==> config.mk <==
export PLATFORM = ihp-sg13g2
export DESIGN_NAME = phase_sequencer
export DESIGN_NICKNAME = d
export VERILOG_FILES = /design/src/rtl/phase_sequencer.sv
export SDC_FILE = /design/constraint.sdc
export NUM_CORES = 1
export LEC_CHECK = 0
export ABC_CLOCK_PERIOD_IN_PS = 1830
export BUFFER_PORTS_ARGS = -buffer_cell sg13g2_buf_2
export CORE_MARGIN = 25
export CORE_UTILIZATION = 52
export CTS_BUF_LIST = sg13g2_buf_16
export DETAILED_ROUTE_END_ITERATION = 16
export PLACE_DENSITY_LB_ADDON = 0.05
export REMOVE_ABC_BUFFERS = 1
export SLEW_MARGIN = 20
export SYNTH_ARGS = -nofsm -noshare
export SYNTH_HDL_FRONTEND = slang
export SYNTH_SLANG_ARGS = --single-unit
==> constraint.sdc <==
create_clock -name clock -period 1.83 [get_ports clock]
set_clock_uncertainty 0.1 [all_clocks]
set_input_delay 0.2745 -clock clock [delete_from_list [all_inputs] [get_ports clock]]
set_output_delay 0.2745 -clock clock [all_outputs]
set_load 0.1 [all_outputs]
==> src/rtl/phase_sequencer.sv <==
`default_nettype none
// ============================================================================
// Module   : phase_sequencer
// Brief    : Five-phase instruction sequencer with memory-wait phase, single-
//            step and halt handling, and a wrapping retired-instruction count.
// Revision : 1.0 - initial release
// ============================================================================
module phase_sequencer #(
    parameter int CNT_W     = 16,
    parameter int MEM_PHASE = 4
) (
    input  logic             clock,
    input  logic             reset,
    input  logic             start,
    input  logic             step_mode,
    input  logic             halt,
    input  logic             mem_ready,
    output logic [4:0]       phase,
    output logic             running,
    output logic             halted,
    output logic [CNT_W-1:0] retired
);

    localparam logic [2:0] c_IDLE   = 3'd0;
    localparam logic [2:0] c_P1     = 3'd1;
    localparam logic [2:0] c_P2     = 3'd2;
    localparam logic [2:0] c_P3     = 3'd3;
    localparam logic [2:0] c_P4     = 3'd4;
    localparam logic [2:0] c_P5     = 3'd5;
    localparam logic [2:0] c_HALTED = 3'd6;

    // Phase numbers map directly onto state codes P1..P5.
    localparam logic [2:0] c_MEM_STATE = 3'(MEM_PHASE);

    logic [2:0]       r_state;
    logic [2:0]       w_state_nxt;
    logic             w_stall;
    logic             w_retire;
    logic [4:0]       w_phase_nxt;
    logic [4:0]       r_phase;
    logic             r_running;
    logic             r_halted;
    logic [CNT_W-1:0] r_retired;

    assign w_stall = (r_state == c_MEM_STATE) && !mem_ready;

    always_comb begin
        w_state_nxt = r_state;
        w_retire    = 1'b0;
        case (r_state)
            c_IDLE: begin
                if (start) begin
                    w_state_nxt = c_P1;
                end
            end
            c_P1, c_P2, c_P3, c_P4: begin
                if (!w_stall) begin
                    w_state_nxt = r_state + 3'd1;
                end
            end
            c_P5: begin
                if (!w_stall) begin
                    w_retire = 1'b1;
                    if (halt) begin
                        w_state_nxt = c_HALTED;
                    end else if (step_mode) begin
                        w_state_nxt = c_IDLE;
                    end else begin
                        w_state_nxt = c_P1;
                    end
                end
            end
            c_HALTED: begin
                w_state_nxt = c_HALTED;
            end
            default: begin
                w_state_nxt = c_IDLE;
            end
        endcase
    end

    // Outputs are decoded from the next state and registered so they change
    // cleanly on the clock edge alongside the state.
    always_comb begin
        w_phase_nxt = 5'b00000;
        case (w_state_nxt)
            c_P1:    w_phase_nxt = 5'b00001;
            c_P2:    w_phase_nxt = 5'b00010;
            c_P3:    w_phase_nxt = 5'b00100;
            c_P4:    w_phase_nxt = 5'b01000;
            c_P5:    w_phase_nxt = 5'b10000;
            default: w_phase_nxt = 5'b00000;
        endcase
    end

    always_ff @(posedge clock or negedge reset) begin
        if (!reset) begin
            r_state   <= c_IDLE;
            r_phase   <= 5'b00000;
            r_running <= 1'b0;
            r_halted  <= 1'b0;
            r_retired <= '0;
        end else begin
            r_state   <= w_state_nxt;
            r_phase   <= w_phase_nxt;
            r_running <= |w_phase_nxt;
            r_halted  <= (w_state_nxt == c_HALTED);
            r_retired <= r_retired + CNT_W'(w_retire);
        end
    end

    assign phase   = r_phase;
    assign running = r_running;
    assign halted  = r_halted;
    assign retired = r_retired;

endmodule
`default_nettype wire
; ---- After elaboration in Yosys (flattened, before gate mapping)
; Index checks and enable logic that the tools add are counted.
[word_totals]
n_memories = 0
register_bits = 26
in_bits = 6
ram_bits = 0
latch_bits = 0
mem_bits_ro = 0
[classes]
n_addsub = 2
div = 0
n_mux = 9
shifts = 0
n_reduce_logical = 5
n_bitwise = 0
magnitude_cmp = 0
mul = 0
eq_ne = 12
[op_table]
columns = op, count
row1 = case mux 5 bit (5 select lines), 1
row2 = equality test 3 bit (second input constant), 6
row3 = adder 16 x 1 -> 16 bit, 1
row4 = equality test 3 x 2 -> 1 bit (second input constant), 4
row5 = 2-to-1 mux 3 bit, 4
row6 = case mux 3 bit (4 select lines), 1
row7 = equality test 3 x 1 -> 1 bit (second input constant), 2
row8 = OR reduction 5 bit, 1
row9 = OR reduction 4 bit, 1
row10 = adder 3 x 1 -> 3 bit (second input constant), 1
row11 = zero test 3 bit, 1
row12 = 2-to-1 mux 1 bit, 3
row13 = logical AND 1 bit, 1
row14 = zero test 1 bit, 1

; ---- Longest topological paths before layout
; Gate-level depths: netlist of run 1.
[depth]
ltp_word = 7
depth_mapped = 5

; ---- Worst setup path before layout of run 1
; Ideal clock, no wire load.
[synth_timing]
kind = register -> register
from = register r_retired[0] (netlist: retired[0])
to = register r_retired[9] (netlist: retired[9])
synth_period_minus_slack_ns = 1.517
setup_ns = 0.138
n_path_buf = 0
stages_incl_launch_ff = 5
t_arrival_ns = 1.280
slack_ns = 0.313
path_cell_list = dfrbpq_1 > nand2_1 > nor4_2 > nand4_1 > xnor2_1
[synth_via]
elab_chain_cells = 1
[synth_rtl]
columns = element, line_no
row1 = from (decl), 43  ; logic [CNT_W-1:0] r_retired;
row2 = from (signal assigned), 108  ; r_retired <= r_retired + CNT_W'(w_retire);
row3 = adder 16 x 1 -> 16 bit, 108
; Every way passes these cells.

; ---- Worst setup path after layout of run 1
[layout_timing]
from = register r_state[2]
to = register r_retired[12] (netlist: retired[12])
[layout_via]
elab_chain_cells = 5
[layout_rtl]
columns = element, line_no
row1 = from (decl), 35  ; logic [2:0] r_state;
row2 = from (signal assigned), 98  ; r_state <= c_IDLE;
row3 = from (signal assigned), 104  ; r_state <= w_state_nxt;
row4 = equality test 3 bit, 45  ; assign w_stall = (r_state == c_MEM_STATE) && !mem_ready;
row5 = logical AND 1 bit, 45
row6 = 2-to-1 mux 1 bit, 62  ; if (!w_stall) begin
row7 = 2-to-1 mux 1 bit (*), 50  ; case (r_state)
row8 = adder 16 x 1 -> 16 bit (*), 108
; Every way passes the cells marked *; elsewhere a longest branch is shown, timed or not.

==> results of run 1 <==
## cell usage after synthesis, drive strengths merged
library cell / n
dfrbpq: 26
xnor2: 13
nand2: 6
nand3: 5
nor3: 5
nor2: 4
o21ai: 4
buf: 3
inv: 3
nand2b: 3
nand4: 3
nor2b: 3
xor2: 3
and2: 2
and4: 2
nor4: 2
a21oi: 1
a221oi: 1
a22oi: 1
and3: 1
nand3b: 1
or3: 1
## cells by family (layout without fill, tap and decap cells)
| family | after synthesis | in the layout | synth area share (%) |
|---|---|---|---|
| flip-flops | 26 | 26 | 63.7 |
| buffers and inverters | 6 | 46 | 2.72 |
| AO/OA/AOI/OAI | 7 | 7 | 3.54 |
| AND/OR/NAND/NOR | 38 | 38 | 18.4 |
| XOR/XNOR | 16 | 16 | 11.6 |
## through the flow
stage	hold WS [ps]	area, µm²	worst slack (ps)	instances	util (%)
floorplan	236	1960	313	90	-
global placement	172	2270	550	126	61.2
detailed placement	175	2270	506	126	61.2
CTS	180	2510	498	133	67.6
global route	191	2510	342	133	67.6
finish	174	2510	484	133	67.6
## routing by layer
metal   GRT usage [%]  up-vias  part of all wire, %
Metal2           10.7      326                   59
Metal1              -      418                    -
Metal5              0        -                    0
Metal4              0        0                  1.4
Metal3           5.65       12                   40
## layout make-up
| class | count | area, µm² |
|---|---|---|
| fill | 181 | 1200 |
| inverter | 3 | 16.3 |
| sequential | 26 | 1270 |
| clock inverter | 2 | 10.9 |
| multi-input combinational | 61 | 671 |
| clock buffer | 5 | 227 |
| timing repair buffer | 36 | 312 |
## how the worst min path moves through the flow
stage / start / end / cells past startpoint
CTS: retired[15]$_DFF_PN0_ / retired[15]$_DFF_PN0_ / 1
finish: retired[15]$_DFF_PN0_ / retired[15]$_DFF_PN0_ / 1
global placement: retired[15]$_DFF_PN0_ / retired[15]$_DFF_PN0_ / 1
floorplan: r_state[0]$_DFF_PN0_ / phase[4]$_DFF_PN0_ / 1
detailed placement: retired[15]$_DFF_PN0_ / retired[15]$_DFF_PN0_ / 1
global route: retired[4]$_DFF_PN0_ / retired[4]$_DFF_PN0_ / 1
## registers in the layout, indices dropped and copies added (netlist names)
register	cells
halted	1
r_state	3
running	1
phase	5
retired	16
## worst max-delay path, stage by stage (launching register included)
cell and delay (ps):
dfrbpq_1 240, nand3b_1 150, nor4_2 270, buf_1 180
nand4_1 150, xnor2_1 120
## cell usage in the layout, fill, tap and decap left out
cell type  instances
buf_16             5
buf_2             28
and2_1             2
a221oi_1           1
nor2_1             4
nand3b_1           1
nand2b_1           3
buf_1              8
o21ai_1            4
and4_1             2
inv_1              5
nor3_1             5
xor2_1             3
a21oi_1            1
a22oi_1            1
nand3_1            5
and3_1             1
xnor2_1           13
nor4_2             1
nand4_1            3
nor2b_1            3
or3_1              1
nor4_1             1
nand2_1            6
dfrbpq_1          26
## power by group
group          switching (mW)  internal, mW
sequential             0.0519         0.940
clock                   0.151         0.401
combinational           0.432         0.141
total                   0.635          1.48
==> results_dict.tcl, run 1 <==
set metrics [dict create \
    grt_overflow_total 0 \
    hold_path_class "flip-flop to flip-flop" \
    period_needed_ps 1350 \
    cts_tree "built" \
    drv_fanout 0 \
    synth_area_leader_cell "dfrbpq_1" \
    wl_mm 3.25 \
    clk_pin_slew_ps 20 \
    hold_buffers 0 \
    cts_setup_buffers 0 \
    total_power_mw 2.12 \
    crit_fanout 8 \
    htreeDepth 2 \
    drtIter0Drc 49 \
    path_class "flip-flop to flip-flop" \
    die_area_mm2 0.0125 \
    grt_usage_pct 3.94 \
    worstSetupStartpoint "r_state[2]$_DFF_PN0_" \
    yosysSeqAreaShare_pct 63.7 \
    end_kind "flip-flop" \
    hold_viol 0 \
    dr.pass1.iters 4 \
    grt_max_degree 9 \
    wl_metal2_mm 1.92 \
    dieWidth_um 112 \
    maxCapViolations 0 \
    grt_pass1_wl_mm 5.25 \
    rr_startpoint "r_state[2]$_DFF_PN0_" \
    fmax_mhz 743 \
    required_ps 1740 \
    rsz0062_at_grt "no" \
    outcome "complete, no violations" \
    cts.path.max_buffers 2 \
    place.gp.congestion 0.514 \
    drive_above_1_share_pct 25.6 \
    route.metal3.wl_mm 1.29 \
    nNetsFinal 139 \
    via_per_inst 5.68 \
    core_area_mm2 0.00372 \
    cts_buffers 5 \
    p_leak_nw 92.6 \
    pin_count 29 \
    synthCells 93 \
    syn2layout_area_growth_pct 25.6 \
    place_hpwl_mm 2.65 \
    ys_warn_count 1 \
    synth_area_leaders "dfrbpq_1 (64%), xnor2_1 (9.4%), nand3_1 (2.3%)" \
    startpoint_type "flip-flop" \
    cts_root_buf "buf_16" \
    reg2regPathDepth 5 \
    drv_slew 0 \
    synth_cell_types 24 \
    setup_tns_ps 0 \
    synth_top_area_share_pct 63.7 \
    tightest_slew_ps 247 \
    arrival_ps 1260 \
    fin_crit_sh_pct 73.6 \
    slew_headroom_pct 90.1 \
    post_cts_resized 0 \
    cellPowerDensity_mw_per_mm2 843 \
    tapCellCount 0 \
    rrSetupSlack_ps 480 \
    die_h_um 112 \
    ys_ff_latch 26 \
    reg2reg_to "retired[12]$_DFF_PN0_" \
    grt_pass1_vias 790 \
    n_antenna_cell 0 \
    antenna_found_initial 0 \
    vias 756 \
    setup_viol 0 \
    numPortBuffers 28 \
    synth_area_mm2 0.00200 \
    irDropWorstVdd_uv 8090 \
    start_util_pct 53.8 \
    insertion_delay_ps 130 \
    rows 16 \
    metal4_length_um 45 \
    drc 0 \
    crit_end "retired[12]$_DFF_PN0_" \
    numClockSinks 26 \
    synth.avg_cell_area_um2 21.5 \
    routedWlPerCell_um 24.4 \
    ant_nets 0 \
]
Power figures use the tool's default switching activity.
==> inputs of run 2 (changes only) <==
ABC_CLOCK_PERIOD_IN_PS = 1310   (was 1830)
clock period = 1.31 ns   (was 1.83 ns; I/O delays follow)
==> run 2 against run 1 <==
- register-to-register slack worse by 380 ps
- clock power increased by 41%
- flip-flop and latch count is the same
- non-clock buffer count is 2 higher
- clock-buffer cell count unchanged
- cell count rose by 1.5%
- setup slack lost 380 ps
- critical endpoint unchanged
- highest routed layer unchanged
==> results_dict.tcl, run 2 (synthesis gave the netlist of run 1 again) <==
set metrics [dict create \
    cts_tree "built" \
    cp_slowest_cell "dfrbpq_1" \
    ant_nets 0 \
    end_kind "flip-flop" \
    hold_end "phase[4]$_DFF_PN0_" \
    grt_usage_pct 3.72 \
    p_clk_share_pct 26.2 \
    grt_max_degree 9 \
    hold_path_class "input pin to flip-flop" \
    cellPowerDensity_mw_per_mm2 1170 \
    fin_crit_sh_pct 91.9 \
    start_util_pct 53.8 \
    fmax_mhz 831 \
    reg2regPathDepth 5 \
    rsz0062_at_grt "no" \
    numPortBuffers 28 \
    path_class "flip-flop to flip-flop" \
    fin_area_mm2 0.00253 \
    drv_slew 0 \
    die_area_mm2 0.0125 \
    grt_pass1_vias 800 \
    cts.path.max_buffers 2 \
    hp-start "mem_ready" \
    placedCellCount 128 \
    path_cells "nand3b_1 -> nor4_2 -> buf_2 -> nand4_1 -> xnor2_1" \
    rr_startpoint "r_state[1]$_DFF_PN0_" \
    cp.depth 5 \
    cpPeakStageDelay_ps 200 \
    clk_pin_slew_ps 20 \
    dr.pass1.iters 4 \
    setup_tns_ps 0 \
    numClockSinks 26 \
    tightest_slew_ps 221 \
    tapCellCount 0 \
    period_needed_ps 1200 \
    path_delay_family "simple AND/OR/NAND/NOR gates" \
    reg2reg_to "retired[12]$_DFF_PN0_" \
    p_leak_nw 92.5 \
    startpoint_type "flip-flop" \
    n_antenna_cell 0 \
    cts_buffers 5 \
    nNetsFinal 141 \
    fin_util_pct 68.0 \
    wl_mm 3.21 \
    path_buf_inv 1 \
    hold_viol 0 \
    internal_power_mw 2.07 \
    power_switching_uw 892 \
    cts_setup_buffers 0 \
    layout_common_cells "buf_2 (29), dfrbpq_1 (26), xnor2_1 (13)" \
    seq_area_mm2 0.00127 \
    layout.cells.non_filler 135 \
    grt_pass1_wl_mm 5.00 \
    slew_headroom_pct 91.2 \
    via_per_inst 5.74 \
    die_h_um 112 \
    core_area_mm2 0.00372 \
    grt_overflow_total 0 \
    total_power_mw 2.97 \
    cts_root_buf "buf_16" \
    swShare_pct 30.1 \
    outcome "complete, no violations" \
    routedWlPerCell_um 23.8 \
    htreeDepth 2 \
    pin_count 29 \
    rows 16 \
    p_seq_share_pct 46.3 \
    antenna_found_initial 0 \
    p_comb_share_pct 27.5 \
    rrSetupSlack_ps 110 \
    final_common_cell "buf_2" \
    drc 0 \
    drtIter0Drc 46 \
    required_ps 1220 \
    drive_above_1_share_pct 25.9 \
    vias 775 \
    place_hpwl_mm 2.59 \
    setup_viol 0 \
    multi_input_area_um2 671 \
    placed_cell_area_mm2 0.00229 \
    whs_path_depth 3 \
    insertion_delay_ps 130 \
    hold_buffers 0 \
    post_cts_resized 0 \
    dieWidth_um 112 \
    crit_fanout 8 \
    fill_cells 173 \
    maxCapViolations 0 \
    drv_fanout 0 \
    place.gp.congestion 0.513 \
    arrival_ps 1110 \
    largest_register_ffs 16 \
    irDropWorstVdd_uv 12100 \
    syn2layout_area_growth_pct 26.4 \
]
run 2: cell types whose count changed in the layout (fill, tap and decap cells not counted):
cell / before / now
buf_1: 8 / 9
buf_2: 28 / 29
run 2: through the flow:
stage,hold WS (ps),setup slack [ps]
after global placement,169,154
final,141,106
after detailed placement,173,112
after floorplan,192,-207
after CTS,141,106
after global routing,150,9.34
run 2: routing by layer:
layer / global-route usage [%] / routed length (µm) / vias to the layer above
Metal1: - / - / 421
Metal2: 9.92 / 1870 / 345
Metal3: 5.51 / 1320 / 9
Metal4: 0 / 28 / 0
Metal5: 0 / 0 / -
run 2: area by class of cell:
| type | instances | area share, % |
|---|---|---|
| multi-input combinational | 61 | 26.6 |
| sequential | 26 | 50.4 |
| clock inverter | 2 | 0.431 |
| clock buffer | 5 | 8.97 |
| timing repair buffer | 38 | 13.0 |
| inverter | 3 | 0.646 |
run 2: how the worst max path moves through the flow:
stage                         startpoint                     to  slack, ps
finish              r_state[1]$_DFF_PN0_  retired[12]$_DFF_PN0_        110
global route        retired[0]$_DFF_PN0_   retired[9]$_DFF_PN0_          9
CTS                 r_state[1]$_DFF_PN0_  retired[12]$_DFF_PN0_        110
detailed placement  r_state[1]$_DFF_PN0_  retired[12]$_DFF_PN0_        110
global placement    r_state[1]$_DFF_PN0_   retired[9]$_DFF_PN0_        150
floorplan           retired[0]$_DFF_PN0_   retired[9]$_DFF_PN0_       -210
run 2: worst register-to-register path, stage by stage, from the launching register on:
cell	delay (ps)
dfrbpq_1	200
nand3b_1	150
nor4_2	200
buf_2	170
nand4_1	140
xnor2_1	120
run 2: power by group through the flow:
stage | Sequential [mW] | Combinational, mW | Clock, mW
after CTS | 1.37 | 0.825 | 0.789
after detailed placement | 1.38 | 0.823 | 0
after floorplan | 1.82 | 0.182 | 0
after global placement | 1.38 | 0.818 | 0
final | 1.37 | 0.816 | 0.778
after global routing | 1.39 | 0.865 | 0.821
